## config.mk

```make
export PLATFORM = ihp-sg13g2
export DESIGN_NAME = hex_keypad_entry
export DESIGN_NICKNAME = d
export VERILOG_FILES = /design/src/rtl/calc_pkg.sv /design/src/rtl/keypad_scan.sv /design/src/rtl/hex_keypad_entry.sv
export SDC_FILE = /design/constraint.sdc
export NUM_CORES = 1
export LEC_CHECK = 0
export BUFFER_PORTS_ARGS = -buffer_cell sg13g2_buf_2
export CORE_MARGIN = 22
export CORE_UTILIZATION = 45
export DETAILED_ROUTE_END_ITERATION = 8
export SKIP_LAST_GASP = 1
export SYNTH_ARGS = -nofsm -noshare
export SYNTH_HDL_FRONTEND = slang
export SYNTH_HIERARCHICAL = 1
export SYNTH_SLANG_ARGS = --single-unit
```

## constraint.sdc

```tcl
create_clock -name clk_g -period 5.15 [get_ports clk_g]
set_clock_uncertainty 0.05 [all_clocks]
set_input_delay 0.515 -clock clk_g [delete_from_list [all_inputs] [get_ports clk_g]]
set_output_delay 0.515 -clock clk_g [all_outputs]
set_load 0.01 [all_outputs]
```

## src/rtl/calc_pkg.sv

```systemverilog
// rtl/calc_pkg.sv - shared types and constants for the calculator keypad entry path
package calc_pkg;

    localparam int OPERAND_W  = 32;
    localparam int MAX_DIGITS = 8;

    typedef enum logic [1:0] {
        IDLE      = 2'd0,
        DEB_PRESS = 2'd1,
        HELD      = 2'd2,
        DEB_REL   = 2'd3
    } key_state_e;

    // Nibble i is the hex value of matrix position i = row*4 + col.
    localparam logic [63:0] KEYMAP = 64'hDF0E_C987_B654_A321;

    function automatic logic [3:0] keymap_lookup(input logic [3:0] idx);
        return KEYMAP[{idx, 2'b00} +: 4];
    endfunction

endpackage

```

## src/rtl/keypad_scan.sv

```systemverilog
// rtl/keypad_scan.sv - 4x4 matrix row scanner with column synchronizer and scan snapshot
module keypad_scan #(
    parameter int SCAN_DIV = 50000
) (
    input  logic        clk_g,
    input  logic        rst_n,
    input  logic [3:0]  key_col,
    output logic [3:0]  key_row,
    output logic [15:0] snapshot,
    output logic        scan_done
);

    localparam int CNT_W = (SCAN_DIV > 1) ? $clog2(SCAN_DIV) : 1;

    logic [CNT_W-1:0] dwell_q, dwell_d;
    logic [1:0]       row_idx_q, row_idx_d;
    logic [3:0]       col_s1_q, col_s1_d;
    logic [3:0]       col_s2_q, col_s2_d;
    logic [15:0]      snap_q, snap_d;
    logic             scan_done_q, scan_done_d;
    logic             tick;

    assign tick = (dwell_q == CNT_W'(SCAN_DIV - 1));

    always_comb begin
        dwell_d     = tick ? '0 : dwell_q + 1'b1;
        row_idx_d   = tick ? row_idx_q + 2'd1 : row_idx_q;
        col_s1_d    = key_col;
        col_s2_d    = col_s1_q;
        snap_d      = snap_q;
        // Columns are active-low; store 1 = pressed for the row being driven.
        if (tick) begin
            snap_d[{row_idx_q, 2'b00} +: 4] = ~col_s2_q;
        end
        scan_done_d = tick && (row_idx_q == 2'd3);
    end

    always_ff @(posedge clk_g or negedge rst_n) begin
        if (!rst_n) begin
            dwell_q     <= '0;
            row_idx_q   <= 2'd0;
            col_s1_q    <= 4'hF;
            col_s2_q    <= 4'hF;
            snap_q      <= '0;
            scan_done_q <= 1'b0;
        end else begin
            dwell_q     <= dwell_d;
            row_idx_q   <= row_idx_d;
            col_s1_q    <= col_s1_d;
            col_s2_q    <= col_s2_d;
            snap_q      <= snap_d;
            scan_done_q <= scan_done_d;
        end
    end

    assign key_row   = ~(4'b0001 << row_idx_q);
    assign snapshot  = snap_q;
    assign scan_done = scan_done_q;

endmodule

```

## src/rtl/hex_keypad_entry.sv

```systemverilog
// rtl/hex_keypad_entry.sv - debounced hex keypad entry feeding a 32-bit operand register
module hex_keypad_entry
    import calc_pkg::*;
#(
    parameter int SCAN_DIV       = 50000,
    parameter int DEBOUNCE_SCANS = 4
) (
    input  logic                 clk_g,
    input  logic                 rst_n,
    input  logic [3:0]           key_col,
    input  logic                 clr,
    input  logic                 entry_en,
    output logic [3:0]           key_row,
    output logic                 key_valid,
    output logic [3:0]           key_code,
    output logic [OPERAND_W-1:0] operand,
    output logic [3:0]           digit_cnt,
    output logic                 ovf
);

    localparam int ST_W = $clog2(DEBOUNCE_SCANS + 1);

    logic [15:0] snapshot;
    logic        scan_done;

    keypad_scan #(
        .SCAN_DIV (SCAN_DIV)
    ) u_scan (
        .clk_g     (clk_g),
        .rst_n     (rst_n),
        .key_col   (key_col),
        .key_row   (key_row),
        .snapshot  (snapshot),
        .scan_done (scan_done)
    );

    logic [4:0] pop;
    logic [3:0] hit_idx;
    logic       is_none;
    logic       is_single;
    logic [3:0] dec_code;

    always_comb begin
        pop     = '0;
        hit_idx = '0;
        for (int i = 0; i < 16; i++) begin
            if (snapshot[i]) begin
                pop     = pop + 5'd1;
                hit_idx = 4'(i);
            end
        end
        is_none   = (pop == 5'd0);
        is_single = (pop == 5'd1);
        dec_code  = keymap_lookup(hit_idx);
    end

    key_state_e           state_q, state_d;
    logic [3:0]           cand_q, cand_d;
    logic [ST_W-1:0]      stable_q, stable_d;
    logic                 accept;

    always_comb begin
        state_d  = state_q;
        cand_d   = cand_q;
        stable_d = stable_q;
        accept   = 1'b0;
        if (scan_done) begin
            case (state_q)
                IDLE: begin
                    if (is_single) begin
                        state_d  = DEB_PRESS;
                        cand_d   = dec_code;
                        stable_d = ST_W'(1);
                    end
                end
                DEB_PRESS: begin
                    if (is_single && (dec_code == cand_q)) begin
                        if (stable_q == ST_W'(DEBOUNCE_SCANS - 1)) begin
                            state_d = HELD;
                            accept  = 1'b1;
                        end else begin
                            stable_d = stable_q + 1'b1;
                        end
                    end else begin
                        state_d = IDLE;
                    end
                end
                HELD: begin
                    if (is_none) begin
                        state_d  = DEB_REL;
                        stable_d = ST_W'(1);
                    end
                end
                DEB_REL: begin
                    // Any key seen while releasing is bounce: back to HELD, no event.
                    if (is_none) begin
                        if (stable_q == ST_W'(DEBOUNCE_SCANS - 1)) begin
                            state_d = IDLE;
                        end else begin
                            stable_d = stable_q + 1'b1;
                        end
                    end else begin
                        state_d = HELD;
                    end
                end
                default: state_d = IDLE;
            endcase
        end
    end

    logic                 key_valid_q, key_valid_d;
    logic [3:0]           key_code_q, key_code_d;
    logic [OPERAND_W-1:0] operand_q, operand_d;
    logic [3:0]           digit_cnt_q, digit_cnt_d;
    logic                 ovf_q, ovf_d;

    always_comb begin
        key_valid_d = accept;
        key_code_d  = accept ? cand_q : key_code_q;
        operand_d   = operand_q;
        digit_cnt_d = digit_cnt_q;
        ovf_d       = ovf_q;
        if (clr) begin
            operand_d   = '0;
            digit_cnt_d = '0;
            ovf_d       = 1'b0;
        end else if (accept && entry_en) begin
            if (digit_cnt_q < 4'(MAX_DIGITS)) begin
                operand_d   = {operand_q[OPERAND_W-5:0], cand_q};
                digit_cnt_d = digit_cnt_q + 4'd1;
            end else begin
                ovf_d = 1'b1;
            end
        end
    end

    always_ff @(posedge clk_g or negedge rst_n) begin
        if (!rst_n) begin
            state_q     <= IDLE;
            cand_q      <= '0;
            stable_q    <= '0;
            key_valid_q <= 1'b0;
            key_code_q  <= '0;
            operand_q   <= '0;
            digit_cnt_q <= '0;
            ovf_q       <= 1'b0;
        end else begin
            state_q     <= state_d;
            cand_q      <= cand_d;
            stable_q    <= stable_d;
            key_valid_q <= key_valid_d;
            key_code_q  <= key_code_d;
            operand_q   <= operand_d;
            digit_cnt_q <= digit_cnt_d;
            ovf_q       <= ovf_d;
        end
    end

    assign key_valid = key_valid_q;
    assign key_code  = key_code_q;
    assign operand   = operand_q;
    assign digit_cnt = digit_cnt_q;
    assign ovf       = ovf_q;

endmodule

```

-- Yosys cells after proc, flatten, opt, wreduce, memory -nomap -nowiden
Cells that the tools add are included.
- eq/ne operators: 15
- magnitude comparators: 1
- multiplexer cells: 59
- bitwise logic cells: 2
- add/sub/neg operators: 20
- reductions and logical operators: 12
- shifts and indexed selects: 4
- operators by type and width (operator ; number):
    $mux 32 ; 3
    $add 5x1->5 const B ; 15
    $mux 5 ; 15
    $mux 4 ; 17
    $shiftx 64x7->4 const A ; 1
    $add 16x1->16 const B ; 1
    $bwmux 16 ; 1
    $eq 16x16->1 const B ; 1
    $mux 16 ; 1
    $shift 4x6->16 const A ; 1
    $shiftx 4x6->16 ; 1
    $mux 3 ; 5
    $mux 2 ; 6
    $pmux 3 s4 ; 1
    $ne 2x2->1 const B ; 5
    $reduce_and 5->1 ; 2
    $mux 1 ; 9
    $not 4->4 ; 2
    $pmux 2 s4 ; 1
    $eq 2x2->1 const B ; 3
    $ne 3x3->1 const B ; 2
    $neg 4->6 ; 1
    $eq 5x1->1 const B ; 1
    $logic_not 5->1 ; 1
    13 further kinds ; 17
- bits of input ports: 8
- bits in registers: 94
- output and inout port bits: 46

-- Longest topological paths before layout
Gate-level depths: netlist of the first run.
- word-level depth: 39
- depth in mapped cells: 20

-- By module
The synthesis of the first run kept the hierarchy.
- by module, submodules not included (module ; sequential area each (sq um) ; instances ; cells each ; area an instance (sq um)):
    hex_keypad_entry ; 2498.4 ; 1 ; 504 ; 7366.3
    keypad_scan ; 2106.5 ; 1 ; 133 ; 3153.4

-- Least setup slack after synthesis of the first run
OpenSTA, ideal clock, no wires.
- path type: flip-flop to flip-flop
- start: register u_scan.snap_q[4], in the netlist u_scan/snapshot[4]
- end: register operand_q[29], in the netlist operand[29]
- required time: 4.973 ns
- arrival time: 2.625 ns
- clock period less this slack: 2.803 ns
- buffers on the path: 7
- cell stages (with the launch flop): 21
- slack: 2.347 ns
- cells stage by stage: dfrbpq_1 > buf_16 > xor2_1 > xnor2_1 > buf_2 > xnor2_1 > buf_2 > mux2_1 > o21ai_1 > xnor2_1 > xnor2_1 > mux2_1 > nor4_2 > o21ai_1 > buf_4 > nor4_2 > buf_8 > buf_16 > buf_16 > nand2_2 > a21oi_2
- word-level cells in the longest chain between the ends: 31
- elaborated cells on any way between the ends: 45
- classes of those cells: add/sub: 11; eq/ne: 2; shift: 1; mux: 27; reduce/logical: 4
- ends and longest elaborated chain (item ; line ; source):
    start: declaration ; keypad_scan.sv:19 ; logic [15:0] snap_q, snap_d;
    start signal: assignment ; keypad_scan.sv:51 ; snap_q <= snap_d;
    $mux 5 ; hex_keypad_entry.sv:47 ; if (snapshot[i]) begin
    $add 5x1->5 ; hex_keypad_entry.sv:48 ; pop = pop + 5'd1;
    $mux 5 ; hex_keypad_entry.sv:47 ;
    $add 5x1->5 ; hex_keypad_entry.sv:48 ;
    $mux 5 ; hex_keypad_entry.sv:47 ;
    $add 5x1->5 ; hex_keypad_entry.sv:48 ;
    $mux 5 ; hex_keypad_entry.sv:47 ;
    $add 5x1->5 ; hex_keypad_entry.sv:48 ;
    (+15 left out) ; n/a ;
    $eq 5x1->1 ; hex_keypad_entry.sv:53 ; is_single = (pop == 5'd1);
    $logic_and 1x1->1 * ; hex_keypad_entry.sv:77 ; if (is_single && (dec_code == cand_q)) begin
    $mux 1 * ; hex_keypad_entry.sv:77 ;
    $mux 1 * ; hex_keypad_entry.sv:68 ; case (state_q)
    $mux 1 * ; hex_keypad_entry.sv:67 ; if (scan_done) begin
    $logic_and 1x1->1 * ; hex_keypad_entry.sv:127 ; end else if (accept && entry_en) begin
    $reduce_bool 2->1 (no line) * ; n/a ;
    $reduce_and 2->1 (no line) * ; n/a ;
    end signal: assignment ; hex_keypad_entry.sv:153 ; operand_q <= operand_d;
    end: declaration ; hex_keypad_entry.sv:113 ; logic [OPERAND_W-1:0] operand_q, operand_d;
Mark *: on every way between the ends. The rest lies on a longest branch, timed or not.
A chain may end at the register's enable or synchronous reset.

-- Worst setup path in the final report of the first run
- start: register u_scan.snap_q[0], in the netlist u_scan/snapshot[0]
- end: register operand_q[25], in the netlist operand[25]
- word-level cells in the longest chain between the ends: 39
- ends and longest elaborated chain (item ; line):
    $mux 1 * ; hex_keypad_entry.sv:47
    $add 5x1->5 ; hex_keypad_entry.sv:48
    $mux 5 * ; hex_keypad_entry.sv:47
    $add 5x1->5 ; hex_keypad_entry.sv:48
    $mux 5 * ; hex_keypad_entry.sv:47
    $add 5x1->5 ; hex_keypad_entry.sv:48
    $mux 5 * ; hex_keypad_entry.sv:47
    $add 5x1->5 ; hex_keypad_entry.sv:48
    (+23 left out) ; n/a
    $eq 5x1->1 * ; hex_keypad_entry.sv:53
    $logic_and 1x1->1 * ; hex_keypad_entry.sv:77
    $mux 1 * ; hex_keypad_entry.sv:77
    $mux 1 * ; hex_keypad_entry.sv:68
    $mux 1 * ; hex_keypad_entry.sv:67
    $logic_and 1x1->1 * ; hex_keypad_entry.sv:127
    $reduce_bool 2->1 (no line) * ; n/a
    $reduce_and 2->1 (no line) * ; n/a
Marks and branches as above.

==> run_results.csv, run 1 <==
group,metric,value,unit
outcome,status,"complete, but fails checks",
outcome,violations,"max-fanout violations",
die,rows,40,
timing,fmax,265,MHz
power_and_ir_drop,pwr-share-seq,58.8,%
logic_synthesis,yosysTopAreaCell,"dfrbpq_1",
logic_synthesis,synth_nets,645,
grt,grt_max_degree,17,
setup_path,cp_max_fo,8,
routing,drt_first_pass_iters,4,
logic_synthesis,ys_seq_elements,94,
power_and_ir_drop,p_clk_share,40.2,%
cts,cts_tree,"done",
grt,grt_overflow,0,
power_and_ir_drop,ir_drop,2.06,mV
setup_path,rrSetupSlack,1.38,ns
flow_run,max_cap_viol_count,0,
grt,first_global_vias,4746,
logic_synthesis,yosys.cell_count.top_type,"dfrbpq_1",
die,die_width,197,µm
cts,clock_path_buffers,2,
logic_synthesis,netlist_area,10500,µm²
timing,period_share,73.3,%
cts,cts_buffers,17,
finish,antenna_cells,0,
timing,drv_fanout,1,
setup_path,cp_num_buf_inv,5,
die,start_util,45.6,%
cts,cts.repair.resized,0,
die,nWellTaps,0,
cts,clock-sinks,94,
die,ioPinCount,54,
place,io_buffer_count,53,
setup_path,arrival,3.89,ns
timing,finalSetupViolCount,0,
cts,htreeDepth,4,
grt,grt_pass1_wl,28500,µm
setup_path,reg2reg_depth,18,
die,dieArea,38800,µm²
setup_path,cp-end-kind,"flop",
cts,cts_setup_buffers,0,
hold_path,worstHoldPathCells,0,
routing,ant_nets,0,
timing,drv_slew,0,
timing,tightestPinTransition,0.571,ns
timing,tns,0,ns
finish,fillCellCount,1314,
setup_path,worstPathCellList,"xor2_1, xnor2_1, xnor2_1, xnor2_1, buf_1, xnor2_1, nor2_1, nor3_1, mux2_1, nor4_2, o21ai_1, nor4_2, buf_1, buf_1, buf_1, buf_1, nand2_1, a21oi_1",
routing,drt-initial-drc-count,280,
logic_synthesis,ys_types,39,
place,place_ws,1.40,ns
die,die_h,197,µm
routing,remaining_drc_errors,0,
setup_path,critPathMaxStageDelay,0.38,ns
power_and_ir_drop,power-per-cell-area,147,nW/µm²
timing,hold_viol_final,0,
setup_path,cp_top_family,"XOR/XNOR gates",
setup_path,start_kind,"flop",
routing,wl_per_cell,24.6,µm
routing,num_vias,4617,
logic_synthesis,yosysWarnings,4,
logic_synthesis,synthFlopType,"dfrbpq_1",
timing,setup_slack,1.38,ns
power_and_ir_drop,comb_power_share,1.0,%
timing,min_period,3.77,ns
place,gp_congestion,0.519,
timing,relSlewSlack,77.2,%
power_and_ir_drop,switchingPower,0.224,mW
finish,drive_above_1_share,15.1,%
power_and_ir_drop,sw_frac_of_total,13.3,%
logic_synthesis,synth_top_cell_area_share,43.8,%
cts,insertion_delay,0.30,ns
die,core_region_area,23100,µm²
grt,antenna_found_initial,0,
cts,holdBufCountCts,0,
setup_path,slowest_stage,"xnor2_1",
setup_path,crit_cells,18,
setup_path,crit_path_frequent_cell,"buf_1",
finish,fin_nets,723,
grt,grt_util_all_layers,6.13,%
power_and_ir_drop,p_int,1.45,mW
routing,via_per_inst,6.46,
logic_synthesis,netlist_instances,637,
power_and_ir_drop,p_leak,791,nW
cts,clockRootBuffer,"buf_8",
finish,area_growth,8.83,%
logic_synthesis,ys_top_cells_by_area,"dfrbpq_1 44%, mux2_1 5.2%, xnor2_1 5.0%, a21oi_1 4.6%, nand2_1 3.7%",
setup_path,critPathKind,"reg2reg",
logic_synthesis,yosysSeqAreaShare,43.8,%
place,dp_hpwl,14000,µm
logic_synthesis,synth_top_cells_by_count,"94 x dfrbpq_1, 54 x nand2_1, 53 x a21oi_1, 42 x nand2b_1, 36 x xnor2_1",
cts,clkTransAtPathRegs,0.03,ns
logic_synthesis,avgSynthCellArea,16.5,µm²
timing,rsz0062_at_grt,"false",
routing,routed_wl,17600,µm
setup_path,cp.required,5.27,ns
hold_path,hp-class,"reg2reg",
## stage by stage
stage          hold slack (ns)  util [%]  instance area [µm²]  std cells  power, mW
6_report                 0.142      49.6                11400        715       1.68
2_1_floorplan            0.134         -                10500        637      0.999
3_5_place_dp             0.136      46.3                10700        696       1.01
5_1_grt                  0.142      49.6                11400        715       1.72
4_1_cts                  0.141      49.6                11400        715       1.69
3_3_place_gp             0.134      46.3                10700        696       1.01
## placed cells by master (no fill, tap or decap), drive strengths merged, types with 5 or more instances in the layout
master	synthesis	layout
buf	48	125
dfrbpq	94	94
nand2	64	64
a21oi	64	64
nand2b	42	42
xnor2	36	36
inv	32	34
o21ai	34	34
mux2	34	34
nor2	28	28
nand4	24	24
nand3	20	20
nor3	15	15
nor4	15	15
xor2	13	13
or2	13	13
and2	11	11
a21o	10	10
and4	8	8
nor2b	7	7
a22oi	6	6
a221oi	5	5
## metal layers
layer   routed length (µm)  vias up  GRT usage [%]
Metal1                   -     2415              -
Metal2                9790     2127           15.7
Metal3                7550       75           9.48
Metal4                 222        0              0
Metal5                   0        -              0
## power groups by stage
stage | clock, mW | combinational, mW | sequential, mW
global route | 0.710 | 0.0191 | 0.987
finish | 0.676 | 0.0170 | 0.987
detailed placement | 0 | 0.0175 | 0.996
global placement | 0 | 0.0169 | 0.996
floorplan | 0 | 0.00330 | 0.996
CTS | 0.688 | 0.0175 | 0.987
## path summary, 6_finish.rpt
path / startpoint / to
worst max-delay path: u_scan/snapshot[0]$_DFFE_PN0P_ / operand[25]$_DFFE_PN0P_
worst min-delay path: u_scan/col_s1_q[2]$_DFF_PN1_ / u_scan/col_s2_q[2]$_DFF_PN1_
worst max register to register: u_scan/snapshot[0]$_DFFE_PN0P_ / operand[25]$_DFFE_PN0P_
worst min register to register: u_scan/col_s1_q[2]$_DFF_PN1_ / u_scan/col_s2_q[2]$_DFF_PN1_
max in group asynchronous: rst_n / key_valid$_DFF_PN0_
min in group asynchronous: rst_n / u_scan/dwell_q[1]$_DFF_PN0_
## cell families after synthesis
logic type             share of synthesized area (%)
multiplexers                                    5.93
XOR/XNOR                                        6.76
flip-flops                                      43.8
buffers and inverters                           8.42
AO/OA/AOI/OAI                                   11.5
AND/OR/NAND/NOR                                 23.6
## layout make-up
cell class	instances	area [µm²]	area share, %
Inverter	32	174	1.52
Clock inverter	2	10.9	0.0951
Sequential cell	94	4600	40.2
Timing Repair Buffer	108	880	7.69
Clock buffer	17	749	6.55
Multi-Input combinational cell	462	5030	43.9
## state kept, by name (all words and copies together), names as in the netlist
signal / flops
operand: 32
u_scan/dwell_q: 16
u_scan/snapshot: 16
cand_q: 4
digit_cnt: 4
key_code: 4
u_scan/col_s1_q: 4
u_scan/col_s2_q: 4
stable_q: 3
state_q: 2
u_scan/row_idx_q: 2
key_valid: 1
ovf: 1
u_scan/scan_done: 1
## worst reg2reg max path, delay by kind of cell (launching register included)
family,cells,stage delay (ns)
AOI/OAI and AO/OA,2,0.30
DFF,1,0.23
and+or+nand+nor,5,0.76
buffers and inverters,5,0.89
muxes,1,0.13
xor gates and xnor gates,5,1.29
Note: power is estimated with default switching activity, not from simulation.
==> run 2: changes to the inputs <==
ABC_AREA = 1   (was default)
PLACE_DENSITY = 0.68   (was default)
clock period = 3.08 ns   (was 5.15 ns; I/O delays follow)
==> run 2 against run 1 <==
  * The run ends with max-fanout violations, negative setup slack unresolved
  * Register-to-register slack worse by 1.6 ns
  * Critical path depth up 13
  * Area after synthesis down 15%
  * Die area down 12%
  * Utilization up 6.5 points
  * Critical path type unchanged
==> run_results.csv, run 2 <==
group,metric,value,unit
routing,via_per_inst,5.85,
grt,grtUsagemetal2,16.5,%
cts,clockRootBuffer,"buf_8",
power_and_ir_drop,switchingPower,0.409,mW
finish,fin_util,56.1,%
flow_run,max_cap_viol_count,0,
timing,rsz0062_at_grt,"true",
cts,clkTransAtPathRegs,0.03,ns
logic_synthesis,yosysWarnings,4,
cts,cts_buffers,17,
logic_synthesis,netlist_area,8970,µm²
place,dp.cells,687,
logic_synthesis,avgSynthCellArea,15.2,µm²
grt,antenna_found_initial,0,
setup_path,cp-end-kind,"flop",
timing,relSlewSlack,89.6,%
finish,fin_nets,747,
routing,remaining_drc_errors,0,
die,nWellTaps,0,
finish,layout_commonest_cell,"nand2_1",
timing,drv_slew,0,
cts,insertion_delay,0.29,ns
setup_path,cp-startpoint,"u_scan/snapshot[1]$_DFFE_PN0P_",
logic_synthesis,netlist_instances,590,
die,core_region_area,19700,µm²
timing,min_period,3.32,ns
die,rows,37,
power_and_ir_drop,ir_drop,2.46,mV
finish,stdcell_count,751,
setup_path,critPathMaxStageDelay,0.20,ns
grt,grt_util_all_layers,6.35,%
finish,multiInputGateArea,3880,µm²
setup_path,arrival,3.44,ns
routing,drt_first_pass_iters,5,
cts,cts_tree,"done",
setup_path,cp_max_fo,8,
logic_synthesis,yosys.cell_count.top_type,"nand2_1",
logic_synthesis,synth_nets,598,
cts,htreeDepth,4,
logic_synthesis,yosysSeqAreaShare,51.3,%
logic_synthesis,synthFlopType,"dfrbpq_1",
hold_path,worstHoldPathCells,2,
routing,wl_per_cell,21.4,µm
grt,grt_overflow,0,
grt,first_global_vias,4376,
cts,clock-sinks,94,
grt,grt_max_degree,17,
grt,gr-max-usage-layer,"Metal2",
finish,antenna_cells,0,
finish,drive_above_1_share,19.6,%
grt,metal3_usage,9.72,%
setup_path,critPathKind,"reg2reg",
power_and_ir_drop,sw_frac_of_total,14.2,%
logic_synthesis,ys_top_cells_by_area,"dfrbpq_1 51%, nand2_1 10%, nand3_1 6.1%, inv_1 4.0%, nand4_1 3.9%",
outcome,status,"complete, but fails checks",
die,die_width,185,µm
setup_path,reg2reg_depth,31,
finish,final_cell_mix,"110 x nand2_1, 92 x dfrbpq_1, 85 x buf_1",
routing,routed_wl,16100,µm
logic_synthesis,synth_top_cell_area_share,51.3,%
finish,register_area,4610,µm²
power_and_ir_drop,p_int,2.48,mW
timing,hold_viol_final,0,
outcome,violations,"max-fanout violations, negative setup slack",
grt,grt_use_metal4,0.0266,%
setup_path,start_kind,"flop",
place,io_buffer_count,53,
logic_synthesis,synth_top_cells_by_count,"127 x nand2_1, 94 x dfrbpq_1, 66 x inv_1, 60 x nand3_1, 36 x o21ai_1",
logic_synthesis,ys_seq_elements,94,
die,ioPinCount,54,
power_and_ir_drop,p_leak,606,nW
logic_synthesis,ys_types,30,
timing,finalSetupViolCount,45,
hold_path,min_from,"key_col[0]",
finish,largest_reg_flops,32,
routing,num_vias,4396,
die,start_util,45.6,%
logic_synthesis,yosysTopAreaCell,"dfrbpq_1",
routing,ant_nets,0,
routing,drt-initial-drc-count,189,
timing,tightestPinTransition,0.260,ns
timing,fmax,302,MHz
setup_path,r2r_start,"u_scan/snapshot[1]$_DFFE_PN0P_",
power_and_ir_drop,pwr-share-seq,57.1,%
finish,fillCellCount,1085,
die,dieArea,34300,µm²
power_and_ir_drop,p_total,2.89,mW
timing,drv_fanout,1,
timing,tns,-8.01,ns
timing,setup_slack,-0.236,ns
die,die_h,185,µm
power_and_ir_drop,comb_power_share,1.2,%
setup_path,cp.required,3.20,ns
cts,clock_path_buffers,2,
power_and_ir_drop,power-per-cell-area,262,nW/µm²
setup_path,slowest_stage,"dfrbpq_2",
place,gp_congestion,0.510,
grt,grt_pass1_wl,25800,µm
place,dp_hpwl,12000,µm
finish,area_growth,23.0,%
power_and_ir_drop,p_clk_share,41.7,%
timing,period_share,108,%
hold_path,hp-class,"in2reg",
==> run 2: cell count changes in the layout (fill, tap and decap cells not counted), sizes merged, moves of 9 or more <==
cell	delta
a21oi	-37
inv	+39
nand3	+40
a21o	-9
or2	-12
and2	-9
xnor2	-18
nor4	-10
nand2	+76
buf	+50
nand2b	-30
mux2	-30
==> run 2: per-stage QoR <==
step	hold WS [ns]	setup slack, ns	area (µm²)
after detailed placement	0.137	-0.169	9830
after CTS	0.0570	-0.0783	10900
after floorplan	0.134	-0.0403	8970
after global routing	0.0522	-0.545	11000
final	0.0703	-0.236	11000
after global placement	0.135	-0.0397	9830
==> run 2: path summary, 6_finish.rpt <==
check / endpoint / slack, ns
worst max-delay path: operand[29]$_DFFE_PN0P_ / -0.24
worst min-delay path: u_scan/col_s1_q[0]$_DFF_PN1_ / 0.07
worst max register to register: operand[29]$_DFFE_PN0P_ / -0.24
worst min register to register: u_scan/col_s2_q[2]$_DFF_PN1_ / 0.14
max in group asynchronous: u_scan/dwell_q[13]$_DFF_PN0_ / 2.01
min in group asynchronous: u_scan/dwell_q[3]$_DFF_PN0_ / 0.18
==> run 2: cell type report <==
class                   count  share of cell area (%)
clock inverters             2                  0.0987
repair buffers            146                    11.7
multi-input cells         409                    35.2
inverters                  71                    3.60
flip-flops and latches     94                    41.8
clock buffers              29                    7.58
==> run 2: routing by layer <==
| layer | wire, µm | up-vias |
|---|---|---|
| Metal1 | - | 2330 |
| Metal2 | 8800 | 1981 |
| Metal3 | 6860 | 85 |
| Metal4 | 411 | 0 |
| Metal5 | 0 | - |
==> run 2: cell families (layout without fill, tap and decap cells) <==
| logic type | count (synthesis) | after routing | synth area share [%] |
|---|---|---|---|
| and+or+nand+nor | 314 | 314 | 30.5 |
| DFF | 94 | 94 | 51.3 |
| buffers and inverters | 87 | 248 | 6.47 |
| AOI/OAI and AO/OA | 64 | 64 | 6.51 |
| xor gates and xnor gates | 27 | 27 | 4.37 |
| muxes | 4 | 4 | 0.809 |
==> run 2: timing repair <==
item                                    4_1_cts  5_1_grt
hold buffers                                  0        0
endpoints found under the setup margin       44       51
gates resized for setup                      14       18
pin swaps                                    10       15
setup buffers                                22       16
endpoints found under the hold margin         0        0
==> run 2: worst max-delay path: cells and delay by family (launching register included) <==
kind	cells	cell delay (ns)
buffers and inverters	6	0.54
AOI/OAI and AO/OA	2	0.23
and+or+nand+nor	20	1.75
DFF	1	0.20
xor gates and xnor gates	3	0.44
==> run 2: power groups by stage <==
stage | combinational (mW) | clock [mW] | sequential (mW)
after floorplan | 0.0102 | 0 | 1.66
after global placement | 0.0346 | 0 | 1.66
after detailed placement | 0.0359 | 0 | 1.66
after CTS | 0.0360 | 1.23 | 1.65
after global routing | 0.0394 | 1.27 | 1.65
final | 0.0355 | 1.20 | 1.65
==> run 3: changes to the inputs <==
PLACE_DENSITY = 0.65   (was 0.68)
clock period = 4.25 ns   (was 3.08 ns; I/O delays follow)
==> run 3 against run 2 <==
  * The run ends with max-fanout violations unresolved
  * Critical path depth shrank 3
  * Non-clock buffer count is 54 lower
  * Routed wire length decreased by 5.9%
  * Hold slack improved by 0.072 ns
  * Die area is the same
  * Cell count decreased by 8.8%
  * Via count shrank 6.4%
  * Global-route usage is 0.24 points lower
  * Clock-buffer cell count is 12 lower
  * Setup slack improved by 0.74 ns
  * Largest cell class unchanged
==> run_results.csv, run 3 (synthesis results as in run 2) <==
group,metric,value,unit
outcome,status,"complete, but fails checks",
outcome,violations,"max-fanout violations",
setup_path,critPathMaxStageDelay,0.24,ns
finish,final_cell_mix,"127 x nand2_1, 94 x dfrbpq_1, 68 x inv_1",
hold_path,hold_end,"u_scan/col_s2_q[3]$_DFF_PN1_",
cts,clockRootBuffer,"buf_8",
power_and_ir_drop,pwr-share-seq,58.5,%
die,ioPinCount,54,
power_and_ir_drop,p_leak,640,nW
timing,whs,0.142,ns
grt,grt_overflow,0,
hold_path,min_from,"u_scan/col_s1_q[3]$_DFF_PN1_",
grt,grt_max_degree,17,
cts,cts_tree,"done",
cts,cts_buffers,17,
cts,cts.repair.resized,0,
setup_path,slowest_stage,"nand3_1",
setup_path,cp-startpoint,"u_scan/snapshot[1]$_DFFE_PN0P_",
routing,routed_wl,15100,µm
timing,period_share,88.0,%
finish,final_area,10300,µm²
power_and_ir_drop,p_clk_share,40.2,%
cts,cts_setup_buffers,0,
flow_run,max_cap_viol_count,0,
finish,antenna_cells,0,
die,die_h,185,µm
timing,tns,0,ns
hold_path,worstHoldPathCells,0,
timing,tightestPinTransition,0.381,ns
timing,rsz0062_at_grt,"false",
cts,clock-sinks,94,
timing,drv_slew,0,
timing,fmax,267,MHz
die,core_region_area,19700,µm²
grt,first_global_vias,4115,
setup_path,reg2reg_depth,28,
setup_path,rrSetupSlack,0.51,ns
setup_path,regToRegEndpoint,"operand[12]$_DFFE_PN0P_",
power_and_ir_drop,p_int,1.76,mW
die,dieArea,34300,µm²
cts,htreeDepth,4,
setup_path,crit_path_frequent_cell,"nand3_1",
die,die_width,185,µm
setup_path,cp-end-kind,"flop",
finish,fin_nets,693,
grt,antenna_found_initial,0,
power_and_ir_drop,power-per-cell-area,198,nW/µm²
routing,remaining_drc_errors,0,
power_and_ir_drop,comb_power_share,1.2,%
die,start_util,45.6,%
routing,drt_first_pass_iters,4,
routing,wl_per_cell,22.1,µm
place,dp_hpwl,12000,µm
setup_path,cp.required,4.37,ns
setup_path,critPathKind,"reg2reg",
power_and_ir_drop,switchingPower,0.277,mW
grt,grt_pass1_wl,24700,µm
place,gp_congestion,0.514,
routing,drt-initial-drc-count,155,
finish,drive_above_1_share,14.6,%
finish,area_growth,14.9,%
setup_path,arrival,3.86,ns
grt,grt_util_all_layers,6.12,%
finish,largest_reg_flops,32,
setup_path,cp_max_fo,8,
power_and_ir_drop,p_total,2.04,mW
timing,hold_viol_final,0,
die,nWellTaps,0,
hold_path,hp-class,"reg2reg",
setup_path,start_kind,"flop",
routing,num_vias,4115,
power_and_ir_drop,ir_drop,7.63,mV
setup_path,r2r_start,"u_scan/snapshot[1]$_DFFE_PN0P_",
place,placed_area,9550,µm²
timing,relSlewSlack,84.8,%
timing,min_period,3.74,ns
place,io_buffer_count,53,
die,rows,37,
timing,drv_fanout,1,
routing,via_per_inst,6.01,
routing,ant_nets,0,
finish,layout_commonest_cell,"nand2_1",
cts,clock_path_buffers,2,
cts,holdBufCountCts,0,
cts,insertion_delay,0.29,ns
timing,finalSetupViolCount,0,
finish,fillCellCount,1113,
power_and_ir_drop,sw_frac_of_total,13.6,%
cts,clkTransAtPathRegs,0.03,ns
run 3: how the worst max path moves through the flow:
stage | cells past startpoint | to | slack (ns)
floorplan | 26 | operand[15]$_DFFE_PN0P_ | 1.11
global placement | 27 | operand[12]$_DFFE_PN0P_ | 0.70
detailed placement | 28 | operand[12]$_DFFE_PN0P_ | 0.53
CTS | 28 | operand[12]$_DFFE_PN0P_ | 0.51
global route | 29 | operand[12]$_DFFE_PN0P_ | 0.03
finish | 28 | operand[12]$_DFFE_PN0P_ | 0.51
run 3: critical path, delay by kind of cell, from the launching register on:
kind                   cells  cell delay, ns
flip-flops                 1            0.21
AO/OA/AOI/OAI              1            0.07
buffers and inverters      5            0.54
AND/OR/NAND/NOR           21            2.54
XOR/XNOR                   1            0.20
run 3: per-stage QoR:
stage          instances  worst slack, ns  util (%)
6_report             685            0.509      52.4
4_1_cts              685            0.513      52.4
2_1_floorplan        590             1.11         -
5_1_grt              685           0.0329      52.4
3_3_place_gp         666            0.696      48.5
3_5_place_dp         666            0.527      48.5
run 3: final cells by class:
cell class              instances  area, µm²  share of cell area, %
flip-flops and latches         94       4600                   44.7
multi-input cells             409       3780                   36.7
repair buffers                 92        764                   7.41
clock buffers                  17        749                   7.27
inverters                      71        396                   3.84
clock inverters                 2       10.9                  0.106
run 3: power by group through the flow:
stage	sequential [mW]	clock [mW]	combinational [mW]
after global placement	1.21	0	0.0251
after CTS	1.19	0.833	0.0256
final	1.19	0.821	0.0254
after floorplan	1.21	0	0.00740
after global routing	1.19	0.864	0.0284
after detailed placement	1.21	0	0.0255
run 3: routing by layer:
| layer | vias up | wire length [µm] | global-route usage (%) |
|---|---|---|---|
| Metal5 | - | 0 | 0 |
| Metal4 | 0 | 259 | 0 |
| Metal3 | 66 | 6560 | 9.43 |
| Metal1 | 2210 | - | - |
| Metal2 | 1839 | 8300 | 15.8 |
